## config.mk

```make
export PLATFORM = asap7
export DESIGN_NAME = mem_access_unit
export DESIGN_NICKNAME = d
export VERILOG_FILES = /design/src/rtl/mem_access_unit.sv
export SDC_FILE = /design/constraint.sdc
export NUM_CORES = 1
export LEC_CHECK = 0
export BUFFER_PORTS_ARGS = -buffer_cell BUFx2_ASAP7_75t_R
export CAP_MARGIN = 15
export CORE_ASPECT_RATIO = 2
export CORE_MARGIN = 1
export CORE_UTILIZATION = 59
export CORNER = WC
export DETAILED_ROUTE_END_ITERATION = 10
export HOLD_SLACK_MARGIN = 6.0
export PLACE_DENSITY = 0.87
export SLEW_MARGIN = 10
export SYNTH_ARGS = -nofsm -noshare
export SYNTH_HDL_FRONTEND = slang
export SYNTH_SLANG_ARGS = --single-unit
```

## constraint.sdc

```tcl
# times in ps, capacitances in fF
create_clock -name clk -period 961 [get_ports clk]
set_clock_uncertainty 15 [all_clocks]
set_input_delay 96.1 -clock clk [delete_from_list [all_inputs] [get_ports clk]]
set_output_delay 96.1 -clock clk [all_outputs]
set_load 2 [all_outputs]
```

## src/rtl/mem_access_unit.sv

```systemverilog
// rtl/mem_access_unit.sv - memory-stage controller: byte/half/word access over a req/ack bus with timeout
module mem_access_unit #(
  parameter int DATA_W  = 32,
  parameter int ADDR_W  = 30,
  parameter int TIMEOUT = 255
) (
  input  logic                                  clk,
  input  logic                                  reset,
  input  logic                                  ex_en,
  input  logic [3:0]                            ex_mem_op,
  input  logic [DATA_W-1:0]                     ex_mem_wr_data,
  input  logic [ADDR_W+$clog2(DATA_W/8)-1:0]    ex_out,
  output logic                                  bus_req,
  output logic [ADDR_W-1:0]                     bus_addr,
  output logic                                  bus_rw,
  output logic [DATA_W-1:0]                     bus_wr_data,
  output logic [DATA_W/8-1:0]                   bus_be,
  input  logic [DATA_W-1:0]                     bus_rd_data,
  input  logic                                  bus_ack,
  output logic [DATA_W-1:0]                     out,
  output logic                                  busy,
  output logic                                  miss_align,
  output logic                                  bus_err
);

  localparam int BE_W  = DATA_W / 8;
  localparam int OFF_W = $clog2(BE_W);
  localparam int EX_W  = ADDR_W + OFF_W;
  localparam int IDX_W = $clog2(DATA_W);
  localparam logic [15:0] TO_LAST = 16'(TIMEOUT - 1);
  localparam logic [BE_W-1:0] BE_BYTE0 = {1'b1, {(BE_W-1){1'b0}}};
  localparam logic [BE_W-1:0] BE_HALF0 = {2'b11, {(BE_W-2){1'b0}}};

  localparam logic [3:0] OP_LDW  = 4'd1;
  localparam logic [3:0] OP_STW  = 4'd2;
  localparam logic [3:0] OP_LDH  = 4'd3;
  localparam logic [3:0] OP_LDHU = 4'd4;
  localparam logic [3:0] OP_LDB  = 4'd5;
  localparam logic [3:0] OP_LDBU = 4'd6;
  localparam logic [3:0] OP_STH  = 4'd7;
  localparam logic [3:0] OP_STB  = 4'd8;

  typedef enum logic [1:0] {S_IDLE, S_ACCESS, S_DONE} state_t;
  state_t state, state_nx;

  logic [3:0]        op_q;
  logic [OFF_W-1:0]  off_q;
  logic [15:0]       wait_cnt;
  logic [DATA_W-1:0] out_q;
  logic              req_q, err_q, rw_q;
  logic [ADDR_W-1:0] addr_q;
  logic [BE_W-1:0]   be_q;
  logic [DATA_W-1:0] wdata_q;

  logic [OFF_W-1:0]  ex_off;
  logic              is_word, is_half, is_byte, is_store, is_mem, aligned, accept;
  logic [BE_W-1:0]   ex_be;
  logic [DATA_W-1:0] ex_wdata;
  logic [DATA_W-1:0] ex_ext;
  logic              timed_out;

  assign ex_off    = ex_out[OFF_W-1:0];
  assign ex_ext    = DATA_W'(ex_out);
  assign accept    = ex_en && is_mem && aligned;
  assign timed_out = (wait_cnt == TO_LAST);

  always_comb begin
    is_word  = (ex_mem_op == OP_LDW) || (ex_mem_op == OP_STW);
    is_half  = (ex_mem_op == OP_LDH) || (ex_mem_op == OP_LDHU) || (ex_mem_op == OP_STH);
    is_byte  = (ex_mem_op == OP_LDB) || (ex_mem_op == OP_LDBU) || (ex_mem_op == OP_STB);
    is_store = (ex_mem_op == OP_STW) || (ex_mem_op == OP_STH) || (ex_mem_op == OP_STB);
    is_mem   = is_word || is_half || is_byte;
    // Offset 0 is the most significant lane, so enables shift right with the offset.
    if (is_word) begin
      aligned  = (ex_off == '0);
      ex_be    = '1;
      ex_wdata = ex_mem_wr_data;
    end else if (is_half) begin
      aligned  = !ex_off[0];
      ex_be    = BE_HALF0 >> ex_off;
      ex_wdata = {(DATA_W/16){ex_mem_wr_data[15:0]}};
    end else begin
      aligned  = 1'b1;
      ex_be    = BE_BYTE0 >> ex_off;
      ex_wdata = {BE_W{ex_mem_wr_data[7:0]}};
    end
  end

  logic [IDX_W-1:0]  byte_lsb, half_lsb;
  logic [7:0]        lane_b;
  logic [15:0]       lane_h;
  logic [DATA_W-1:0] load_val;

  always_comb begin
    byte_lsb = IDX_W'(DATA_W - 8)  - {off_q, 3'b000};
    half_lsb = IDX_W'(DATA_W - 16) - {off_q[OFF_W-1:1], 4'b0000};
    lane_b   = bus_rd_data[byte_lsb +: 8];
    lane_h   = bus_rd_data[half_lsb +: 16];
    case (op_q)
      OP_LDH:  load_val = {{(DATA_W-16){lane_h[15]}}, lane_h};
      OP_LDHU: load_val = {{(DATA_W-16){1'b0}}, lane_h};
      OP_LDB:  load_val = {{(DATA_W-8){lane_b[7]}}, lane_b};
      OP_LDBU: load_val = {{(DATA_W-8){1'b0}}, lane_b};
      default: load_val = bus_rd_data;
    endcase
  end

  always_ff @(posedge clk) begin
    if (reset) state <= S_IDLE;
    else       state <= state_nx;
  end

  always_comb begin
    state_nx   = state;
    busy       = 1'b0;
    miss_align = 1'b0;
    out        = '0;
    case (state)
      S_IDLE: begin
        if (ex_en && !is_mem) begin
          out = ex_ext;
        end else if (ex_en && !aligned) begin
          miss_align = 1'b1;
        end else if (accept) begin
          busy     = 1'b1;
          state_nx = S_ACCESS;
        end
      end
      S_ACCESS: begin
        busy = 1'b1;
        if (bus_ack || timed_out) state_nx = S_DONE;
      end
      S_DONE: begin
        out      = out_q;
        state_nx = S_IDLE;
      end
      default: state_nx = S_IDLE;
    endcase
  end

  always_ff @(posedge clk) begin
    if (reset) begin
      op_q     <= '0;
      off_q    <= '0;
      wait_cnt <= '0;
      out_q    <= '0;
      req_q    <= 1'b0;
      err_q    <= 1'b0;
      rw_q     <= 1'b0;
      addr_q   <= '0;
      be_q     <= '0;
      wdata_q  <= '0;
    end else begin
      case (state)
        S_IDLE: begin
          if (accept) begin
            op_q     <= ex_mem_op;
            off_q    <= ex_off;
            addr_q   <= ex_out[EX_W-1:OFF_W];
            be_q     <= ex_be;
            rw_q     <= is_store;
            wdata_q  <= is_store ? ex_wdata : '0;
            req_q    <= 1'b1;
            wait_cnt <= '0;
            out_q    <= '0;
          end
        end
        S_ACCESS: begin
          // An ack on the final wait cycle takes priority over the timeout.
          if (bus_ack) begin
            req_q <= 1'b0;
            out_q <= rw_q ? '0 : load_val;
          end else if (timed_out) begin
            req_q <= 1'b0;
            err_q <= 1'b1;
            out_q <= '0;
          end else begin
            wait_cnt <= wait_cnt + 16'd1;
          end
        end
        default: err_q <= 1'b0;
      endcase
    end
  end

  assign bus_req     = req_q;
  assign bus_addr    = addr_q;
  assign bus_rw      = rw_q;
  assign bus_be      = be_q;
  assign bus_wr_data = wdata_q;
  assign bus_err     = err_q;

endmodule

```

# Yosys cells after proc, flatten, opt, wreduce, memory -nomap -nowiden
# Index checks and enable logic that the tools add are counted.
# word_totals
ff_bits	125
word_cells	105
# classes
reduce_logical	25
n_eq_ne	23
shifts	4
addsub	3
n_bitwise	1
mux	38
# ops
operator	count
2-to-1 mux 32 bit	8
one-hot mux 32 bit (2 select lines)	2
one-hot mux 32 bit (4 select lines)	1
2-to-1 mux 16 bit	3
one-hot mux 16 bit (2 select lines)	1
indexed part select 32 x 6 -> 16 bit	1
indexed part select 32 x 6 -> 8 bit	1
== test 4 x 3 -> 1 bit (second input constant)	7
adder 16 x 1 -> 16 bit (second input constant)	1
== test 16 x 8 -> 1 bit (second input constant)	1
inequality test 2 bit (second input constant)	7
2-to-1 mux 1 bit	13
== test 4 x 2 -> 1 bit (second input constant)	3
logical OR 1 bit	10
subtractor 5 bit (first input constant)	2
2-to-1 mux 2 bit	4
2-to-1 mux 4 bit	2
AND reduction 4 bit	2
>> shifter 4 x 2 -> 4 bit (first input constant)	2
one-hot mux 1 bit (2 select lines)	3
AND reduction 3 bit	2
== test 4 x 1 -> 1 bit (second input constant)	1
== test 4 bit (second input constant)	1
logical AND 1 bit	4
9 further kinds	12

# Longest topological paths before layout
# Gate-level depths: netlist of run 1.
# logic_depth
depth_word	11
ltp_mapped	9
depth_no_buf	6

# Least setup slack after synthesis of run 1
# OpenSTA, ideal clock, no wires.
# synth_path
kind	input to register
start	input ex_mem_op[1]
end	register out_q[13]
t_required_ps	916.2
path_stages	9
setup_time_ps	29.8
arrival_ps	472.5
n_path_buf	3
slack_ps	443.6
cell_sequence	BUFx6f -> OR3x1 -> OR3x1 -> OA211x2 -> OA31x2 -> AO21x1 -> BUFx6f -> BUFx12f -> OAI22x1
# synth_via
elab_chain_cells	9
# synth_lines
element	line_no	source
start: declaration	10	input logic [3:0] ex_mem_op,
== test 4 x 2 -> 1 bit or == test 4 x 3 -> 1 bit (tied branches)	69	is_half = (ex_mem_op == OP_LDH) || (ex_mem_op == OP_LDHU) || (ex_mem_op == OP_STH);
logical OR 1 bit (2 in series)	69	
logical OR 1 bit (2 in series)	72	is_mem = is_word || is_half || is_byte;
logical AND 1 bit	64	assign accept = ex_en && is_mem && aligned;
logical AND 1 bit (*)	64	
inequality test 2 bit (no line) (*)	-	
AND reduction 3 bit (no line) (*)	-	
end signal: assignment	172	out_q <= rw_q ? '0 : load_val;
end: declaration	49	logic [DATA_W-1:0] out_q;
# Every way passes the cells marked *; elsewhere a longest branch is shown, timed or not.
# A chain may end at the register's enable or synchronous reset.

# Worst setup path in the final report of run 1
# layout_path
start	register state[1]
end	register addr_q[27] (netlist: bus_addr[27])
# layout_via
elab_chain_cells	2
# layout_lines
element	line_no	source
start: declaration	44	state_t state, state_nx;
start signal: assignment	110	else state <= state_nx;
zero test 2 bit	154	case (state)
AND reduction 2 bit (no line)	-	
end signal: assignment	159	addr_q <= ex_out[EX_W-1:OFF_W];
end: declaration	51	logic [ADDR_W-1:0] addr_q;
# No other way between the ends.

==> run_results.csv, run 1 <==
group,metric,value,unit
sta,max_freq,1530,MHz
finish,layout-drive-gt1-share,44.7,%
cts,cts_tree,"done",
synth,synth.distinct_cells,34,
sta,slew_headroom,13.5,%
route,first_iter_violations,278,
cts,cts-resized-gates,0,
sta,setup_viol,0,
pwr,p_leak,1.61,uW
die,die_w,11.5,um
sta,final-max-slew-violation-count,0,
global_routing,grt.overflow.total,0,
die,start_util,59.6,%
pwr,p_per_area,2840,nW/um^2
cts,insertion_delay,123,ps
worst_setup_path,path_cells,"AND3x1 > BUFx2 > NAND2x1 > AO21x2 > BUFx6f > OR2x2 > OA211x2",
global_routing,grt_start_max_net_pins,65,
worst_setup_path,start_kind,"flip-flop",
route,ant_nets,0,
die,coreArea,179,um^2
worst_setup_path,rrSetupSlack,306,ps
worst_setup_path,cp_data_arrival_time,750,ps
synth,seq_area_frac_synth,34.3,%
finish,antenna_cells,0,
sta,fin_hold_ws,15.4,ps
finish,nNetsFinal,1110,
worst_setup_path,endpoint_kind,"flip-flop",
finish,final_common_cell,"BUFx2",
cts,clockBufferDepth,2,
synth,synth_cells,905,
flow_run,maxCapViolCount,0,
run_status,status,"finished clean",
worst_setup_path,r2r-end,"bus_addr[27]",
worst_setup_path,cp_slowest_cell,"AO21x2",
pwr,peakVddDrop,2.25,mV
sta,period_share,68.2,%
worst_setup_path,cp_num_buf_inv,2,
worst_hold_path,min_from,"bus_rd_data[6]",
cts,path_clk_slew,23,ps
route,firstDrtPassIters,4,
synth,ys_seq_elements,125,
synth,synthFlopType,"DFFHQNx1",
worst_setup_path,crit_type,"reg -> reg",
finish,layout_common_cells,"BUFx2, INVx1, DFFHQNx1",
place,io_buffers,206,
cts,cts_made_buffers,17,
pwr,total_power,346,uW
worst_hold_path,min_path_cells,4,
die,num_rows,70,
worst_setup_path,critPathTopFamily,"compound AO/OA/AOI/OAI gates",
finish,nFillCells,885,
cts,clock-root-buffer,"BUFx4",
cts,cts_sinks,125,
worst_hold_path,hold_class,"in -> reg",
finish,syn2layout_area_growth,14.6,%
sta,setup_tns,0,ps
cts,cts_hold_buf,17,
synth,yosysWarnings,1,
worst_setup_path,r2r_start,"state[1]",
global_routing,grtUsageTotal,12.1,%
worst_setup_path,path_max_fanout,53,
synth,synthArstFlopShare,0,%
global_routing,first_global_vias,7734,
route,totalWireLength,2420,um
place,gp_congestion,0.582,
die,die_area,241,um^2
synth,synth_fp_nets,1009,
synth,avgSynthCellArea,0.118,um^2
route,drc_errors,0,
worst_setup_path,r2r_cells,7,
synth,syn-cell-area,106,um^2
sta,hold_viol_final,0,
worst_setup_path,crit_start,"state[1]",
global_routing,grt_first_pass_wirelength,3810,um
cts,cts_setup_buffers,0,
die,ios,207,
sta,rsz0062_at_grt,"no",
sta,worst-slew-pin-transition,277,ps
cts,h-tree-depth,4,
sta,period_minus_slack,655,ps
route,drt-vias-per-instance,7.32,
route,vias,8481,
finish,post-route-util,68.3,%
route,routedWlPerCell,2.09,um
place,place_hpwl,1840,um
worst_setup_path,slowest_delay,130,ps
worst_setup_path,worst_ep_required_time,1056,ps
worst_hold_path,hold_end,"out_q[6]",
die,die_h,21.0,um
per-stage QoR:
| stage | area [um^2] | cells | setup WS (ps) |
|---|---|---|---|
| 2_1_floorplan | 106 | 905 | 444 |
| 3_3_place_gp | 115 | 1110 | 290 |
| 3_5_place_dp | 115 | 1110 | 285 |
| 4_1_cts | 122 | 1159 | 312 |
| 5_1_grt | 122 | 1159 | 287 |
| 6_report | 122 | 1159 | 306 |
cell usage after synthesis, types with 26 or more instances:
library cell,number,share of area [%]
AO21x1,55,4.5
AND2x2,62,5.1
OR2x2,36,3.0
OA211x2,54,5.9
AO32x1,42,4.6
BUFx2,138,9.5
OA21x2,31,3.0
DFFHQNx1,125,34
AOI21x1,27,3.0
AO22x1,33,4.1
INVx1,148,6.1
OAI22x1,26,3.6
metal layers:
| layer | GRT usage (%) | routed length [um] | vias up | part of all wire, % |
|---|---|---|---|---|
| M5 | 4.12 | 115 | 0 | 4.7 |
| M7 | 0 | 0 | - | 0 |
| M1 | - | - | 3228 | - |
| M6 | 0 | 0 | 0 | 0 |
| M2 | 27.6 | 858 | 4394 | 35 |
| M3 | 23.9 | 1150 | 733 | 48 |
| M4 | 3.37 | 297 | 126 | 12 |
final cells by class:
cell class / count / area, um^2 / area share [%]
clock inverter: 8 / 0.714 / 0.586
clock buffer: 24 / 5.41 / 4.43
timing repair buffer: 230 / 16.8 / 13.8
multi-input combinational: 484 / 52.0 / 42.6
tap: 140 / 4.08 / 3.35
sequential: 125 / 36.5 / 29.9
inverter: 148 / 6.50 / 5.33
flip-flops by register name, indices dropped and copies added (netlist names):
signal / flops
bus_be: 4
wait_cnt: 16
bus_err: 1
bus_rw: 1
off_q: 2
bus_wr_data: 32
bus_req: 1
state: 2
out_q: 32
bus_addr: 30
op_q: 4
worst register-to-register path, stage by stage, from the launching register on:
cell and delay [ps]:
DFFHQNx1 115, AND3x1 53, BUFx2 89, NAND2x1 43
AO21x2 130, BUFx6f 90, OR2x2 55, OA211x2 53
how the worst max path moves through the flow:
| stage | endpoint | depth (start not counted) |
|---|---|---|
| final | bus_addr[27] | 7 |
| after global routing | bus_addr[26] | 7 |
| after CTS | busy | 6 |
| after detailed placement | bus_addr[16] | 8 |
| after global placement | bus_addr[26] | 8 |
| after floorplan | out_q[13] | 9 |
logic make-up (layout without fill, tap and decap cells):
kind of cell              Yosys count  count (layout)  share of synthesized area, %
and+or+nand+nor                   179             179                          15.2
DFF                               125             125                          34.3
AOI/OAI and AO/OA                 300             300                          32.9
xor gates and xnor gates            5               5                         0.754
buffers and inverters             296             410                          16.9
power breakdown:
part,internal [uW],switching (uW),total [uW]
clock,96.8,52.0,149
combinational,29.8,32.7,63.7
sequential,130,3.44,133
total,256,88.2,346
(Power assumes the default switching activity.)
==> run 2, diff against run 1 <==
--- a/config.mk
+++ b/config.mk
@@ -5,15 +5,16 @@
 export SDC_FILE = /design/constraint.sdc
 export NUM_CORES = 1
 export LEC_CHECK = 0
+export ABC_AREA = 1
 export BUFFER_PORTS_ARGS = -buffer_cell BUFx2_ASAP7_75t_R
 export CAP_MARGIN = 15
 export CORE_ASPECT_RATIO = 2
 export CORE_MARGIN = 1
-export CORE_UTILIZATION = 59
+export CORE_UTILIZATION = 51
 export CORNER = WC
 export DETAILED_ROUTE_END_ITERATION = 10
 export HOLD_SLACK_MARGIN = 6.0
-export PLACE_DENSITY = 0.87
+export PLACE_DENSITY = 0.79
 export SLEW_MARGIN = 10
 export SYNTH_ARGS = -nofsm -noshare
 export SYNTH_HDL_FRONTEND = slang
==> constraint.sdc (replaced) <==
# times in ps, capacitances in fF
create_clock -name clk -period 590 [get_ports clk]
set_clock_uncertainty 15 [all_clocks]
set_input_delay 59 -clock clk [delete_from_list [all_inputs] [get_ports clk]]
set_output_delay 59 -clock clk [all_outputs]
set_load 2 [all_outputs]
==> run 2 against run 1 <==
Combinational power increased by 120%; clock power increased by 91%; first-iteration DRC count decreased by 43%; non-clock buffer count increased by 123; synthesized cell count increased by 11%; critical path type is now reg -> out; critical endpoint is now out[26].
==> run_results.csv, run 2 <==
group,metric,value,unit
run_status,status,"finished clean",
die,ios,207,
sta,worst-slew-pin-transition,258,ps
cts,insertion_delay,113,ps
pwr,power_switching,182,uW
die,die_h,23.5,um
synth,synthFlopType,"DFFHQNx1",
sta,final-max-slew-violation-count,0,
synth,synthTopCellsByArea,"DFFHQNx1, AOI21x1, OAI21x1, NAND2x1, AO21x1",
global_routing,grtUsageTotal,12.1,%
synth,synthArstFlopShare,0,%
worst_setup_path,endpoint_kind,"output pin",
synth,yosysWarnings,1,
cts,path_clk_slew,17,ps
worst_setup_path,path_max_fanout,32,
pwr,intPower,460,uW
synth,seq_area_frac_synth,30.8,%
route,firstDrtPassIters,4,
cts,cts_tree,"done",
sta,hold_viol_final,0,
global_routing,grt_first_pass_wirelength,4680,um
route,vias,9684,
worst_hold_path,min_from,"ex_mem_wr_data[25]",
synth,ys_seq_elements,125,
worst_hold_path,hold_class,"in -> reg",
die,num_rows,79,
finish,antenna_cells,0,
cts,cts_setup_buffers,0,
pwr,swShare,28.3,%
sta,rsz0062_at_grt,"no",
synth,avgSynthCellArea,0.118,um^2
worst_setup_path,slowest_delay,101,ps
sta,max_freq,1760,MHz
synth,synth.distinct_cells,30,
cts,clock-root-buffer,"BUFx8",
synth,syn-cell-area,118,um^2
synth,yosys.area.top_type,"DFFHQNx1",
worst_setup_path,r2r_start,"wait_cnt[4]",
route,drt-vias-per-instance,6.70,
pwr,p_leak,1.86,uW
sta,setup_viol,0,
place,dp_cells,1293,
route,ant_nets,0,
finish,post-route-util,64.9,%
finish,syn2layout_area_growth,25.2,%
synth,synth_common_cells,"AOI21x1, INVx1, DFFHQNx1",
worst_setup_path,crit_start,"state[1]",
worst_setup_path,start_kind,"flip-flop",
die,coreArea,228,um^2
die,die_w,12.8,um
synth,synth_fp_nets,1105,
route,first_iter_violations,159,
sta,slew_headroom,19.4,%
sta,setup_tns,0,ps
worst_setup_path,cp_data_arrival_time,496,ps
worst_setup_path,crit_type,"reg -> out",
finish,instances_no_fill,1445,
global_routing,grt.overflow.total,0,
cts,clockBufferDepth,2,
global_routing,global_route.usage.m4,3.21,%
pwr,comb_power_share,21.5,%
worst_setup_path,r2r-end,"out_q[11]",
die,die_area,300,um^2
pwr,power_frac_clock,44.3,%
die,start_util,51.8,%
cts,h-tree-depth,4,
sta,period_minus_slack,570,ps
global_routing,grt_start_max_net_pins,66,
finish,final_common_cell,"BUFx2",
synth,synth.most_common_cell,"AOI21x1",
worst_setup_path,path_cells,"AND2x4 > NAND2x1 > NOR2x1 > BUFx3 > AO32x1 > BUFx2",
place,io_buffers,206,
pwr,peakVddDrop,3.35,mV
route,totalWireLength,2990,um
worst_setup_path,cp_slowest_cell,"DFFHQNx1",
place,place_hpwl,2280,um
worst_setup_path,worst_ep_required_time,516,ps
global_routing,m2_usage,24.4,%
cts,cts_made_buffers,17,
worst_setup_path,cp-endpoint,"out[26]",
flow_run,maxCapViolCount,0,
global_routing,use_m3,26.8,%
pwr,seqPwrFrac,34.1,%
route,drc_errors,0,
global_routing,first_global_vias,9120,
pwr,p_per_area,4350,nW/um^2
route,routedWlPerCell,2.07,um
finish,nNetsFinal,1379,
worst_setup_path,r2r_cells,10,
finish,layout-drive-gt1-share,38.3,%
cts,cts_sinks,125,
finish,nFillCells,1102,
synth,synth_top_area_share,30.8,%
global_routing,top_usage_layer,"M3",
place,gp_congestion,0.546,
finish,layout_common_cells,"BUFx2, AOI21x1, INVx1",
synth,synth_cells,1001,
worst_setup_path,rrSetupSlack,38,ps
sta,period_share,96.6,%
[run 2: worst max-delay path, delay by kind of cell, from the launching register on]
family	cells	cell delay (ps)
AO/OA/AOI/OAI	1	70
flip-flops	1	101
AND/OR/NAND/NOR	3	108
buffers and inverters	2	94
[run 2: area by class of cell]
cell class              count  area, um^2  share of cell area, %
clock buffers              25        6.69                   4.52
multi-input cells         634        67.1                   45.3
flip-flops and latches    125        36.5                   24.6
clock inverters             6       0.539                  0.364
repair buffers            353        26.2                   17.7
inverters                 144        6.44                   4.35
well taps                 158        4.61                   3.11
[run 2: per-stage QoR]
step	area, um^2	hold WS [ps]	setup slack (ps)	total power (uW)
after floorplan	118	54.4	133	325
after global placement	132	62.6	59.9	351
after detailed placement	132	63.4	53.1	352
after CTS	148	6.03	3.68	645
after global routing	148	6.57	7.93	659
final	148	8.34	20.2	644
[run 2: power by group through the flow]
stage	Clock (uW)	Sequential [uW]	Combinational, uW
3_3_place_gp	0	225	126
4_1_cts	287	220	138
5_1_grt	295	220	144
3_5_place_dp	0	225	127
6_report	285	220	139
2_1_floorplan	0	224	101
[run 2: worst min-delay path by stage]
stage,to,slack (ps),depth (start not counted)
floorplan,bus_addr[0],54,2
global placement,bus_addr[10],63,1
detailed placement,bus_addr[4],63,1
CTS,bus_wr_data[26],6,5
global route,bus_wr_data[11],7,5
finish,bus_wr_data[25],8,5
[run 2: metal layers]
layer,share of wire [%],wire (um),vias up
M1,-,-,3830
M2,32,959,5121
M3,53,1600,616
M4,9.9,296,117
M5,4.5,135,0
M6,0,0,0
M7,0,0,-
[run 2: logic make-up (layout without fill, tap and decap cells)]
logic type	Yosys count	in the layout	share of synthesized area, %
xor gates and xnor gates	2	2	0.271
and+or+nand+nor	230	230	19.0
AOI/OAI and AO/OA	402	402	37.5
DFF	125	125	30.8
buffers and inverters	242	528	12.5
[run 2: what timing repair did]
item                                    4_1_cts  5_1_grt
hold endpoints to repair                     98        1
endpoints found under the setup margin       32       32
hold buffers                                120        1
gates resized for setup                       1        1
==> run 3, diff against run 2 <==
--- a/config.mk
+++ b/config.mk
@@ -5,16 +5,16 @@
 export SDC_FILE = /design/constraint.sdc
 export NUM_CORES = 1
 export LEC_CHECK = 0
-export ABC_AREA = 1
+export ABC_AREA = 0
 export BUFFER_PORTS_ARGS = -buffer_cell BUFx2_ASAP7_75t_R
 export CAP_MARGIN = 15
 export CORE_ASPECT_RATIO = 2
 export CORE_MARGIN = 1
-export CORE_UTILIZATION = 51
+export CORE_UTILIZATION = 50
 export CORNER = WC
 export DETAILED_ROUTE_END_ITERATION = 10
 export HOLD_SLACK_MARGIN = 6.0
-export PLACE_DENSITY = 0.79
+export PLACE_DENSITY = 0.78
 export SLEW_MARGIN = 10
 export SYNTH_ARGS = -nofsm -noshare
 export SYNTH_HDL_FRONTEND = slang
==> run 3 against run 2 <==
Sequential cell count did not move; largest cell class unchanged; cell count fell by 11%; first-iteration DRC count rose by 28%; largest power group unchanged; via count fell by 6.9%; critical endpoint is now busy; utilization fell by 3.1 points; combinational power fell by 18%; setup slack got worse by 1.7 ps; power fell by 13%.
==> run_results.csv, run 3 (synthesis gave the netlist of run 1 again) <==
group,metric,value,unit
route,routedWlPerCell,2.03,um
sta,worst-slew-pin-transition,248,ps
route,wl_m3,1220,um
sta,period_share,96.9,%
cts,path_clk_slew,22,ps
sta,final-max-slew-violation-count,0,
finish,final_common_cell,"BUFx2",
die,ios,207,
sta,fin_hold_ws,11.8,ps
pwr,p_leak,1.72,uW
sta,max_freq,1750,MHz
finish,layout-drive-gt1-share,50.2,%
die,die_area,279,um^2
worst_setup_path,start_kind,"flip-flop",
route,first_iter_violations,204,
die,coreArea,211,um^2
worst_setup_path,endpoint_kind,"output pin",
worst_hold_path,hold_class,"in -> reg",
sta,period_minus_slack,571,ps
sta,fin_ws,18.5,ps
route,drt-vias-per-instance,7.04,
finish,layout_common_cells,"BUFx2, INVx1, DFFHQNx1",
worst_setup_path,crit_type,"reg -> out",
worst_setup_path,path_max_fanout,8,
cts,h-tree-depth,4,
route,vias,9020,
cts,cts_sinks,125,
global_routing,grt_first_pass_wirelength,4070,um
global_routing,first_global_vias,8362,
cts,cts_tree,"done",
place,dp_slack,58.9,ps
flow_run,maxCapViolCount,0,
sta,hold_viol_final,0,
place,io_buffers,206,
finish,syn2layout_area_growth,22.4,%
die,die_h,22.6,um
place,gp_congestion,0.562,
worst_setup_path,worst_ep_required_time,516,ps
route,ant_nets,0,
sta,setup_viol,0,
sta,slew_headroom,22.5,%
route,wl_m2,918,um
die,num_rows,76,
finish,nNetsFinal,1220,
pwr,p_per_area,4300,nW/um^2
finish,regArea,36.5,um^2
run_status,status,"finished clean",
die,die_w,12.3,um
pwr,total_power,560,uW
global_routing,grt.overflow.total,0,
cts,clockBufferDepth,2,
finish,multiInputGateArea,52.0,um^2
global_routing,grt_start_max_net_pins,73,
cts,clock-root-buffer,"BUFx4",
finish,nFillCells,1041,
global_routing,grtUsageTotal,11.2,%
worst_setup_path,rrSetupSlack,79,ps
finish,post-route-util,61.9,%
cts,cts_made_buffers,17,
finish,antenna_cells,0,
sta,setup_tns,0,ps
sta,rsz0062_at_grt,"no",
die,start_util,50.5,%
route,drc_errors,0,
route,firstDrtPassIters,4,
worst_setup_path,cp_data_arrival_time,497,ps
route,totalWireLength,2600,um
route,wl_m4,317,um
cts,insertion_delay,124,ps
place,place_hpwl,1870,um
pwr,peakVddDrop,2.87,mV
## run 3: layout make-up
class,instances,area share [%]
clock buffers,27,4.11
clock inverters,5,0.325
inverters,148,5.00
multi-input cells,484,39.9
flip-flops and latches,125,28.0
well taps,152,3.40
repair buffers,340,19.3
## run 3: path summary, 6_finish.rpt
path | start | to | cells past startpoint
max | state[0] | busy | 6
min | bus_rd_data[30] | out_q[30] | 5
max reg2reg | off_q[1] | out_q[17] | 7
min reg2reg | out_q[16] | out_q[16] | 1
## run 3: power by group
part           switching [uW]  leakage, uW  internal, uW  total (uW)
sequential               4.86        0.323           211         216
clock                    80.0        0.116           150         230
combinational            56.9         1.28          56.1         114
## run 3: metrics by stage
step                area, um^2  std cells
CTS                        130       1274
global placement           116       1130
finish                     130       1281
global route               130       1281
detailed placement         116       1130
floorplan                  106        905
## run 3: what timing repair did
item | CTS | global route
resized for setup | 1 | 1
hold buffers | 110 | 5
setup buffers | 2 | 0
setup endpoints to repair | 1 | 31
endpoints found under the hold margin | 82 | 5
## run 3: critical path, cell delays in order (launching register included)
cell      delay [ps]
DFFHQNx1         100
INVx2             36
OR3x1             50
OA211x2           56
OA31x2            58
AND2x2            39
BUFx2             34
## run 3: metal layers
layer,GRT usage (%),vias up,share of wire (%)
M7,0,-,0
M5,4.33,0,5.7
M1,-,3448,-
M2,26.2,4703,35
M4,3.09,145,12
M6,0,0,0
M3,21.5,724,47
